<file path="src/rtl/bw_clk_cclk_div_nx.sv">
// Multi-channel programmable clock divider with glitch-free divide/polarity reload.
// Define BW_CLK_DIV_SYNC_PLS_EN to add the per-channel sync_pls output.
module bw_clk_cclk_div_nx #(
    parameter int unsigned NCH = 4,
    parameter int unsigned DW  = 4
) (
    input  logic              rclk,
    input  logic              arst_l,
    input  logic [NCH-1:0]    en,
    input  logic [NCH-1:0]    div_ld,
    input  logic [NCH*DW-1:0] div_val,
    input  logic [NCH-1:0]    inv_sel,
    output logic [NCH-1:0]    clkout,
    output logic [NCH-1:0]    ld_ack
`ifdef BW_CLK_DIV_SYNC_PLS_EN
    ,
    output logic [NCH-1:0]    sync_pls
`endif
);

    typedef enum logic [1:0] {
        PARK   = 2'd0,
        RUN_HI = 2'd1,
        RUN_LO = 2'd2,
        STOP   = 2'd3
    } state_t;

    // Reset asserts asynchronously through the synchronizer flops, releases on rclk.
    logic [1:0] rst_sync_q;
    logic       rst_n;

    always_ff @(posedge rclk or negedge arst_l) begin
        if (!arst_l) rst_sync_q <= '0;
        else         rst_sync_q <= {rst_sync_q[0], 1'b1};
    end

    assign rst_n = rst_sync_q[1];

    for (genvar g = 0; g < NCH; g++) begin : g_ch
        state_t        st_q, st_d;
        logic [DW-1:0] cnt_q, cnt_d;
        logic [DW-1:0] dact_q, dact_d;
        logic [DW-1:0] dpend_q, dpend_d;
        logic          inv_q, inv_d;
        logic          invp_q, invp_d;
        logic          pend_q, pend_d;
        logic          clk_q, clk_d;
        logic          ack_q, ack_d;
        logic          act;
        logic          tc;
`ifdef BW_CLK_DIV_SYNC_PLS_EN
        logic          sync_q, sync_d;
`endif

        assign tc = (cnt_q == dact_q);

        always_comb begin
            st_d  = st_q;
            cnt_d = cnt_q;
            act   = 1'b0;
            case (st_q)
                PARK: begin
                    act = pend_q;
                    if (en[g]) begin
                        st_d  = RUN_HI;
                        cnt_d = '0;
                    end
                end
                // STOP is a high phase that parks at its end unless en returns.
                RUN_HI, STOP: begin
                    if (tc) begin
                        st_d  = en[g] ? RUN_LO : PARK;
                        cnt_d = '0;
                    end else begin
                        st_d  = en[g] ? RUN_HI : STOP;
                        cnt_d = cnt_q + DW'(1);
                    end
                end
                RUN_LO: begin
                    if (!en[g]) begin
                        st_d  = PARK;
                        cnt_d = '0;
                    end else if (tc) begin
                        st_d  = RUN_HI;
                        cnt_d = '0;
                        act   = pend_q;
                    end else begin
                        cnt_d = cnt_q + DW'(1);
                    end
                end
                default: begin
                    st_d  = PARK;
                    cnt_d = '0;
                end
            endcase

            dact_d  = act ? dpend_q : dact_q;
            inv_d   = act ? invp_q  : inv_q;
            // A new load on the activation cycle stays pending behind the one activating.
            pend_d  = div_ld[g] ? 1'b1 : (act ? 1'b0 : pend_q);
            dpend_d = div_ld[g] ? div_val[g*DW +: DW] : dpend_q;
            invp_d  = div_ld[g] ? inv_sel[g] : invp_q;
            ack_d   = act;
            clk_d   = ((st_d == RUN_HI) || (st_d == STOP)) ^ inv_d;
`ifdef BW_CLK_DIV_SYNC_PLS_EN
            sync_d  = (st_d == RUN_HI) && ((st_q == PARK) || (st_q == RUN_LO));
`endif
        end

        always_ff @(posedge rclk or negedge rst_n) begin
            if (!rst_n) begin
                st_q    <= PARK;
                cnt_q   <= '0;
                dact_q  <= '0;
                dpend_q <= '0;
                inv_q   <= 1'b0;
                invp_q  <= 1'b0;
                pend_q  <= 1'b0;
                clk_q   <= 1'b0;
                ack_q   <= 1'b0;
`ifdef BW_CLK_DIV_SYNC_PLS_EN
                sync_q  <= 1'b0;
`endif
            end else begin
                st_q    <= st_d;
                cnt_q   <= cnt_d;
                dact_q  <= dact_d;
                dpend_q <= dpend_d;
                inv_q   <= inv_d;
                invp_q  <= invp_d;
                pend_q  <= pend_d;
                clk_q   <= clk_d;
                ack_q   <= ack_d;
`ifdef BW_CLK_DIV_SYNC_PLS_EN
                sync_q  <= sync_d;
`endif
            end
        end

        assign clkout[g] = clk_q;
        assign ld_ack[g] = ack_q;
`ifdef BW_CLK_DIV_SYNC_PLS_EN
        assign sync_pls[g] = sync_q;
`endif
    end

endmodule
</file>
<file path="config.mk">
export PLATFORM = ihp-sg13g2
export DESIGN_NAME = bw_clk_cclk_div_nx
export DESIGN_NICKNAME = d
export VERILOG_FILES = /design/src/rtl/bw_clk_cclk_div_nx.sv
export SDC_FILE = /design/constraint.sdc
export NUM_CORES = 1
export LEC_CHECK = 0
export CAP_MARGIN = 25
export CORE_MARGIN = 17
export CORE_UTILIZATION = 35
export CTS_CLUSTER_DIAMETER = 120
export DETAILED_ROUTE_END_ITERATION = 8
export DONT_BUFFER_PORTS = 1
export HOLD_SLACK_MARGIN = 0.06
export PLACE_DENSITY_LB_ADDON = 0.05
export SLEW_MARGIN = 15
export SYNTH_ARGS = -nofsm -noshare
export SYNTH_HDL_FRONTEND = slang
export SYNTH_SLANG_ARGS = --single-unit
</file>
<file path="constraint.sdc">
create_clock -name rclk -period 2.15 [get_ports rclk]
set_input_delay 0.3225 -clock rclk [delete_from_list [all_inputs] [get_ports rclk]]
set_output_delay 0.3225 -clock rclk [all_outputs]
set_load 0.02 [all_outputs]
</file>
[Yosys cells after proc, flatten, opt, wreduce, memory -nomap -nowiden]
Cells that the tools add are included.
Storage, ports and cells
  bits in registers: 78
Operators by class
  mux-type cells: 68
  equality and inequality tests: 28
  add/sub/neg operators: 4
  bitwise logic cells: 4
  reductions and logical operators: 16
Operators by type and width (count)
  two-way mux 2 bit: 24
  two-way mux 4 bit: 12
  case mux 4 bit (3 select lines): 4
  == test 2 bit (second input constant): 12
  case mux 2 bit (3 select lines): 4
  two-way mux 1 bit: 20
  adder 4 x 1 -> 4 bit (second input constant): 4
  == test 2 x 1 -> 1 bit (second input constant): 8
  == test 4 bit: 4
  logical NOT 2 bit: 4
  inequality test 2 bit (second input constant): 4
  case mux 1 bit (2 select lines): 4
  nonzero test 2 bit: 4
  OR reduction 2 bit: 4
  logical OR 1 bit: 4
  bitwise XOR 1 bit: 4

[Depth between registers and ports, before layout]
Gate-level depths: netlist of run 1.
  depth after elaboration: 7
  depth in mapped cells: 6
  depth with buffers taken out: 5

[Least setup slack after synthesis of run 1]
Ideal clock, no wire load.
  kind: reg2reg
  start point: register g_ch[0].cnt_q[0]
  end point: register g_ch[0].dact_q[0]
  buffers on the path: 1
  cell stages (with the launch flop): 6
  clock period less this slack: 989 ps
  library setup time: 122 ps
  arrival time: 868 ps
  data required time: 2028 ps
  slack: 1161 ps
  cells stage by stage: dfrbpq_1 xnor2_1 nand4_1 buf_4 a21oi_2 mux2_1
On the way
  longest elaborated chain between the ends: 4
RTL lines
  start: declaration: line 41  | logic [DW-1:0] cnt_q, cnt_d;
  start signal: assignment: line 126  | cnt_q <= cnt_d;
  == test 4 bit: line 55  | assign tc = (cnt_q == dact_q);
  two-way mux 1 bit: line 83  | end else if (tc) begin
  two-way mux 1 bit: line 80  | if (!en[g]) begin
  case mux 1 bit (2 select lines): line 61  | case (st_q)
  net g_ch[0].ack_d: line 48  | logic ack_q, ack_d;
  end signal: assignment: line 127  | dact_q <= dact_d;
  end: declaration: line 42  | logic [DW-1:0] dact_q, dact_d;
The timed path passes the listed nets, and every way through them passes these cells.
A chain may end at the register's enable or synchronous reset.

[Worst setup path in the final report of run 1]
  start point: register g_ch[0].cnt_q[0]
  end point: register g_ch[0].cnt_q[1]
On the way
  longest elaborated chain between the ends: 4
  elaborated cells between the ends (all ways): 5
RTL lines (line)
  adder 4 x 1 -> 4 bit or == test 4 bit (tied branches): 76, 88, 55
  two-way mux 4 bit *: 71, 83
  two-way mux 4 bit: 80
  case mux 4 bit (3 select lines) *: 61
Every way passes the cells marked *; elsewhere a longest branch is shown, timed or not.

==> metrics.txt, run 1 <==
Final Max Slew Viols 0; Die Width 169.2 µm; sw power between 1 and 1.5 mW; clk slew on worst S/H paths 30 ps; max-fanout violation count 1; combinational power share 0.208; setup violators final 0; Worst slew margin 0.8233; Power Dens Cells ~730 nW/µm²; switching share of power 0.2356; Static Leak ~730 nW; Yosys reg bits 78; number of max-cap violations 0; First DRT Iteration DRCs a little over 80; part of the power in registers 0.605; CTS sink cnt approximately 80; final wirelength around 9000 µm; Via-to-Cell Ratio roughly 6.3; cell family contributing the most delay on the critical path compound AO/OA/AOI/OAI gates; Final nets about 360; largest net degree at the start of global routing 17; Starting Density 0.3587; WP data arrival approximately 1600 ps; placed instance area between 6000 and 7000 µm²; clk root buf buf_4; synth unique cells 23; Critical Path Sink Type register; Crit Path Max Fanout 8; vias between 2k and 2.5k; hold_buf cts 0; Max clock buf depth 2; port buffer count 0; die area between 20000 and 30000 µm²; Initial DRT Pass Iterations 4; Well-Tap Cells 0; worst min path class input port to register; area grow syn2layout 6.661%; I/O Pins 38; Pint about 3.8 mW; Setup CP Type register to register; num rows 35; status finished, violations left; post-layout min period about 1400 ps; worst skew pair latency between 300 and 400 ps; Syn Nets around 340; Slowest-stage cell, CP nand4_1; Startpoint Class register; Yosys Warn Count 1; Syn Inst Count around 310; Syn Area/Cell a little over 20 µm²; failing checks max-fanout violations; TritonCTS clock tree built; peak supply drop 7.712 mV; number of global-route vias before repair 2286; Num CTS Buffers 17; fmax between 700 and 800 MHz; setup repair bufs after CTS 0; n_diodes 0; Worst EP required about 2400 ps; antenna violations before repair 0; endpoints failing hold 0; Worst Tran Pin Value ~440 ps; H-tree Lvls 4; remaining global-route overflow 0; first-pass GRT wire length about 14000 µm; sequential share of the synthesized area 0.5970; hold slack between 90 and 100 ps; DRT antenna net count 0; Post-DP HPWL about 6600 µm; Residual DRC 0; Clk pwr share 0.187; total core area 17840 µm²; Total GRT Usage 0.04510; max incr delay on CP 400 ps; Worst path most repeated cell o21ai_1; crit path cell chain xnor2_1 -> nand4_1 -> o21ai_1 -> o21ai_1 -> a21o_1; share of cells above drive strength 1 0.07784; number of gates resized after cts 0; chip height approximately 170 µm; Final period util 0.6468; crit path buf inv count 0; Cell Area, Synth between 6000 and 7000 µm²; skew final around 4.8 ps; RSZ-0062 raised after global routing false; DR WL/cell roughly 27 µm; Routability Congestion 0.4685; fin area ~7000 µm²; setup_tns 0 ps
placed cells by master (no fill, tap or decap), types with 5 or more instances in the layout:
cell type	netlist	routed
nor3_1	12	12
xor2_1	9	9
mux2_1	36	36
a21oi_1	8	8
xnor2_1	19	19
inv_1	15	17
buf_1	11	13
o21ai_1	31	31
and2_1	5	5
nand2_1	24	24
dfrbpq_1	78	78
buf_8	0	16
a21o_1	11	11
nand3_1	16	16
nand2b_1	9	9
path summary, 6_finish.rpt:
path | startpoint | to | slack [ps] | depth (start not counted)
min | div_ld[3] | g_ch[3].pend_q | 90 | 1
min reg2reg | rst_sync_q[0] | rst_sync_q[1] | 190 | 0
max in group asynchronous | rst_sync_q[1] | g_ch[0].dpend_q[3] | 1130 | 3
min in group asynchronous | rst_sync_q[1] | g_ch[1].dpend_q[0] | 330 | 0
max reg2reg | g_ch[0].cnt_q[0] | g_ch[0].cnt_q[1] | 760 | 5
max | g_ch[0].cnt_q[0] | g_ch[0].cnt_q[1] | 760 | 5
routing by layer:
metal | wire length (µm) | vias up | track usage | part of all wire
Metal5 | 0 | - | 0 | 0
Metal4 | 13 | 0 | 0 | 0.0015
Metal3 | 4066 | 6 | 0.07500 | 0.46
Metal2 | 4855 | 944 | 0.1091 | 0.54
Metal1 | - | 1170 | - | -
synth_stat cells:
cell | n | area share
a21o_1 | 11 | 0.022
a21oi_1 | 8 | 0.011
a21oi_2 | 4 | 0.0091
a22oi_1 | 4 | 0.0068
and2_1 | 5 | 0.0071
buf_1 | 11 | 0.012
buf_4 | 4 | 0.0091
dfrbpq_1 | 78 | 0.60
inv_1 | 15 | 0.013
mux2_1 | 36 | 0.10
nand2_1 | 24 | 0.027
nand2b_1 | 9 | 0.013
nand3_1 | 16 | 0.023
nand4_1 | 4 | 0.0068
nor2_1 | 3 | 0.0034
nor2b_1 | 4 | 0.0057
nor3_1 | 12 | 0.017
o21ai_1 | 31 | 0.044
or2_1 | 1 | 0.0014
or2_2 | 3 | 0.0051
tiehi | 1 | 0.0011
xnor2_1 | 19 | 0.043
xor2_1 | 9 | 0.020
layout make-up:
class | instances | area [µm²]
tie | 1 | 7.258
clock buffer | 17 | 391.9
sequential | 78 | 3821
clock inverter | 2 | 10.89
timing repair buffer | 18 | 161.5
inverter | 15 | 81.65
fill | 1079 | 11020
multi-input combinational | 203 | 2353
kinds of logic after synthesis:
kind of cell | share of synthesized area
buffers and inverters | 0.03430
other | 0.001134
and+or+nand+nor | 0.1091
AOI/OAI and AO/OA | 0.09295
xor gates and xnor gates | 0.06349
DFF | 0.5970
muxes | 0.1020
flip-flops by register name, summed over array words and instances, names as in the netlist:
signal        count
g_ch.cnt_q       16
g_ch.dact_q      16
g_ch.dpend_q     16
g_ch.st_q         8
g_ch.ack_q        4
g_ch.clk_q        4
g_ch.inv_q        4
g_ch.invp_q       4
g_ch.pend_q       4
rst_sync_q        2
power by group through the flow:
stage | logic [mW] | registers (mW) | clock network (mW)
floorplan | 0.988 | 2.93 | 0
global placement | 1.04 | 3.06 | 0
detailed placement | 1.04 | 3.06 | 0
CTS | 1.05 | 3.03 | 0.958
global route | 1.18 | 3.09 | 1.02
finish | 1.04 | 3.02 | 0.934
stage by stage:
stage / power, mW / setup slack (ps) / std cells / util
6_report: 4.996 / 759.3 / 334 / 0.3826
5_1_grt: 5.282 / 636.1 / 334 / 0.3826
4_1_cts: 5.042 / 760.5 / 331 / 0.3799
3_5_place_dp: 4.096 / 743.2 / 312 / 0.3573
3_3_place_gp: 4.095 / 816.4 / 312 / 0.3573
2_1_floorplan: 3.914 / 481.2 / 312 / -
No activity file was read; power rests on OpenSTA's default activity.
==> inputs of run 2 (changes only) <==
Clock period 2.15 ns to 1.2 ns, I/O delays scaled along.
==> metrics.txt, run 2 (synthesized netlist as in run 1, its figures left out) <==
port buffer count 0; register area 3825 µm²; WP data arrival about 1300 ps; worst skew pair latency around 340 ps; Multi-input gate area 2353 µm²; worst hold endpoint g_ch[3].st_q[1]; Die Width 169.2 µm; DR WL/cell about 23 µm; Initial DRT Pass Iterations 4; max-fanout violation count 1; Post-DP HPWL ~6500 µm; Core Util, Final 0.4215; peak supply drop roughly 23 mV; Max clock buf depth 2; first-pass GRT wire length about 15000 µm; area grow syn2layout 17.49%; num rows 35; total core area 17840 µm²; Via-to-Cell Ratio between 5 and 6; placed instance area around 6500 µm²; status finished, violations left; post-layout min period 1096 ps; combinational power share 0.228; setup_tns 0 ps; hold wc startpoint en[3]; RR Endpoint g_ch[1].clk_q; Well-Tap Cells 0; Worst EP required between 1000 and 1500 ps; Worst Tran Pin Value around 330 ps; max incr delay on CP 240 ps; antenna violations before repair 0; Final nets between 400 and 500; Critical Path Sink Type register; Static Leak roughly 700 nW; sw power between 2 and 2.5 mW; H-tree Lvls 4; Clk pwr share 0.198; crit path cell chain xnor2_1 -> nand4_1 -> buf_4 -> or2_2 -> nand3_1 -> xor2_1; TritonCTS clock tree built; GR Metal2 Demand/Resource 0.1210; Pint roughly 7.1 mW; Cells on Worst Hold Path 4; RSZ-0062 raised after global routing false; Power Dens Cells about 1200 nW/µm²; skew final roughly 7.4 ps; hold slack between 70 and 80 ps; Setup CP Type register to register; Residual DRC 0; CTS sink cnt about 80; share of cells above drive strength 1 0.08462; n_diodes 0; remaining global-route overflow 0; top flop regs g_ch.cnt_q x16, g_ch.dact_q x16, g_ch.dpend_q x16; FILL cells about 1.1k; Final period util 0.9135; final wirelength around 9200 µm; chip height 169.2 µm; switching share of power 0.2357; Total GRT Usage 0.04840; R2R Path Start g_ch[1].dact_q[2]; clk root buf buf_4; most frequent cells in the layout dfrbpq_1 (76), mux2_1 (36), buf_1 (36); number of max-cap violations 0; Slowest-stage cell, CP nand4_1; Worst slew margin 0.8697; reg2reg setup slack around 100 ps; failing checks max-fanout violations; part of the power in registers 0.574; cells on worst reg2reg path 6; Final Max Slew Viols 0; DRT antenna net count 0; final worst setup slack 103.8 ps; Num CTS Buffers 17; largest net degree at the start of global routing 17; fin area roughly 7500 µm²; clk slew on worst S/H paths about 40 ps; number of global-route vias before repair 2496; Metal3 Usage GRT 0.07744; I/O Pins 38; DP Worst Slack about 69 ps; fmax a little over 900 MHz; die area 28640 µm²; Routability Congestion around 0.47; Startpoint Class register; First DRT Iteration DRCs 52; most common cell after layout, fill and taps aside dfrbpq_1; endpoints failing hold 0; crit path buf inv count 1; vias ~2.3k; setup violators final 0; Starting Density 0.3587; Crit Path Max Fanout 7; GR Util Metal4 0; Most Crowded Layer GR Metal2; cell family contributing the most delay on the critical path simple AND/OR/NAND/NOR gates; worst min path class input port to register
run 2: changes by cell type in the layout (fill, tap and decap cells not counted):
cell	delta
dlygate4sd3_1	+28
buf_1	+23
buf_2	+3
dfrbpq_2	+2
dfrbpq_1	-2
buf_4	+1
buf_8	+1
run 2: through the flow:
stage                     instances  total power [mW]
after floorplan                 312             7.006
after global placement          327             7.448
after detailed placement        327             7.463
after CTS                       390             9.431
after global routing            390             9.897
final                           390             9.316
run 2: metal layers:
metal	vias up	wire length (µm)
Metal5	-	0
Metal2	985	5127
Metal1	1278	-
Metal4	0	35
Metal3	6	4001
run 2: worst reg2reg max path, stage by stage (launching register included):
cell,delay (ps)
dfrbpq_1,200
xnor2_1,100
nand4_1,240
buf_4,160
or2_2,130
nand3_1,50
xor2_1,100
run 2: final cells by class:
| cell class | instances | area share |
|---|---|---|
| Sequential cell | 78 | 0.5086 |
| Tie cell | 1 | 0.0009650 |
| Timing Repair Buffer | 61 | 0.1006 |
| Clock inverter | 2 | 0.001448 |
| Multi-Input combinational cell | 203 | 0.3129 |
| Clock buffer | 30 | 0.06466 |
| Inverter | 15 | 0.01086 |
run 2: what timing repair did:
action	in CTS	in global routing
gates resized for setup	0	2
endpoints found under the hold margin	46	0
hold buffers	31	0
setup buffers	0	0
endpoints found under the setup margin	0	3
run 2: power groups by stage:
stage | Sequential (mW) | Combinational [mW] | Clock [mW]
final | 5.35 | 2.12 | 1.84
after global routing | 5.47 | 2.39 | 2.03
after CTS | 5.38 | 2.14 | 1.90
after detailed placement | 5.41 | 2.06 | 0
after global placement | 5.42 | 2.03 | 0
after floorplan | 5.23 | 1.77 | 0
run 2: worst max-delay path by stage:
stage          depth (start not counted)              start        endpoint  slack [ps]
5_1_grt                                6  g_ch[1].dact_q[2]   g_ch[1].clk_q           7
3_3_place_gp                           7   g_ch[3].cnt_q[1]  g_ch[3].pend_q          60
2_1_floorplan                          0      rst_sync_q[1]   g_ch[0].ack_q         170
4_1_cts                                6   g_ch[1].cnt_q[3]   g_ch[1].clk_q          60
3_5_place_dp                           7   g_ch[3].cnt_q[1]  g_ch[3].pend_q          70
6_report                               6  g_ch[1].dact_q[2]   g_ch[1].clk_q         100
==> inputs of run 3 (changes only) <==
Settings changed: PLACE_DENSITY set to 0.64, PLACE_DENSITY_LB_ADDON 0.05 to unset.
==> metrics.txt, run 3 (synthesized netlist as in run 1, its figures left out) <==
Startpoint Class register; Final Max Slew Viols 0; skew final around 5.9 ps; most common cell after layout, fill and taps aside dfrbpq_1; combinational power share 0.226; Static Leak around 700 nW; First DRT Iteration DRCs 95; peak supply drop between 8 and 9 mV; Crit Path Max Fanout 8; switching share of power 0.2389; register area between 3000 and 4000 µm²; Starting Density 0.3587; endpoints failing hold 0; Overall Power slightly above 9 mW; I/O Pins 38; crit path buf inv count 1; n_diodes 0; part of the power in registers 0.576; Residual DRC 0; Pint between 7 and 8 mW; RSZ-0062 raised after global routing false; clk slew on worst S/H paths around 30 ps; largest net degree at the start of global routing 17; top flop regs g_ch.cnt_q x16, g_ch.dact_q x16, g_ch.dpend_q x16; placed cell count 321; Final nets about 400; sw power between 2 and 2.5 mW; DP Worst Slack between 20 and 30 ps; chip height around 170 µm; share of cells above drive strength 1 0.08269; TritonCTS clock tree built; Power Dens Cells 1244 nW/µm²; num rows 35; CTS sink cnt 78; hold slack 88.59 ps; fmax just under 900 MHz; FILL cells around 1.0k; die area between 20000 and 30000 µm²; Initial DRT Pass Iterations 4; final worst setup slack 71.64 ps; remaining global-route overflow 0; max incr delay on CP approximately 230 ps; antenna violations before repair 0; fin area 7488 µm²; clk root buf buf_4; vias 2308; setup violators final 0; Routability Congestion approximately 0.5; Max clock buf depth 2; Clk pwr share 0.198; max-fanout violation count 1; Total GRT Usage 0.04864; final wirelength between 9000 and 10000 µm; WP data arrival between 1000 and 1500 ps; area grow syn2layout 16.98%; number of global-route vias before repair 2455; DR WL/cell 24.33 µm; cell family contributing the most delay on the critical path flip-flops; worst skew pair latency 340 ps; Core Util, Final 0.4196; Worst slew margin 0.8567; Worst EP required between 1000 and 1500 ps; total core area ~18000 µm²; Num CTS Buffers 17; Multi-input gate area 2353 µm²; Die Width between 150 and 200 µm; placed instance area about 6500 µm²; Setup CP Type register to register; H-tree Lvls 4; number of max-cap violations 0; Worst Tran Pin Value 359.3 ps; first-pass GRT wire length about 16000 µm; Post-DP HPWL roughly 6700 µm; failing checks max-fanout violations; port buffer count 0; Critical Path Sink Type register; Well-Tap Cells 0; crit path cell chain xnor2_1 -> nand4_1 -> buf_2 -> a21oi_2 -> mux2_1; Slowest-stage cell, CP dfrbpq_1; Final period util 0.9403; most frequent cells in the layout dfrbpq_1 (77), mux2_1 (36), buf_1 (34); setup_tns 0 ps; status finished, violations left; non-filler cells, final between 300 and 400; Via-to-Cell Ratio slightly below 6; post-layout min period roughly 1100 ps; worst min path class input port to register; DRT antenna net count 0
## run 3: cell count changes in the layout (fill, tap and decap cells not counted), sizes merged
| cell | change |
|---|---|
| dlygate4sd3 | -1 |
| buf | -2 |
## run 3: layer usage
layer / GRT usage / routed length (µm)
Metal5: 0 / 0
Metal4: 0.0004763 / 101
Metal3: 0.07903 / 4284
Metal2: 0.1195 / 5031
## run 3: worst min-delay path: stages
cell and delay (ps):
nand3_1 30, or2_2 70, nand3_1 90
## run 3: path summary, 6_finish.rpt
kind | from | slack (ps) | endpoint | cells past startpoint
max in group asynchronous | rst_sync_q[1] | 410 | g_ch[3].clk_q | 2
worst max-delay path | g_ch[0].cnt_q[1] | 70 | g_ch[0].dact_q[3] | 5
min in group asynchronous | arst_l | 330 | rst_sync_q[0] | 1
worst min register to register | rst_sync_q[0] | 200 | rst_sync_q[1] | 0
worst min-delay path | en[2] | 90 | g_ch[2].inv_q | 3
worst max register to register | g_ch[0].cnt_q[1] | 70 | g_ch[0].dact_q[3] | 5
## run 3: area by class of cell
cell class / count / share of cell area
clock inverters: 2 / 0.001454
repair buffers: 58 / 0.09692
tie cells: 1 / 0.0009692
clock buffers: 30 / 0.06494
inverters: 15 / 0.01090
flip-flops and latches: 78 / 0.5105
multi-input cells: 203 / 0.3143
## run 3: timing repair
item | 4_1_cts | 5_1_grt
resized for setup | 1 | 0
pin swaps | 0 | 2
endpoints found under the setup margin | 1 | 8
hold buffers | 29 | 1
setup buffers | 0 | 4
hold endpoints to repair | 46 | 1
## run 3: power groups by stage
stage	Combinational, mW	Sequential [mW]	Clock [mW]
after floorplan	1.77	5.23	0
after CTS	2.07	5.38	1.90
after global placement	1.94	5.39	0
after global routing	2.35	5.46	2.02
final	2.10	5.37	1.84
after detailed placement	1.98	5.41	0
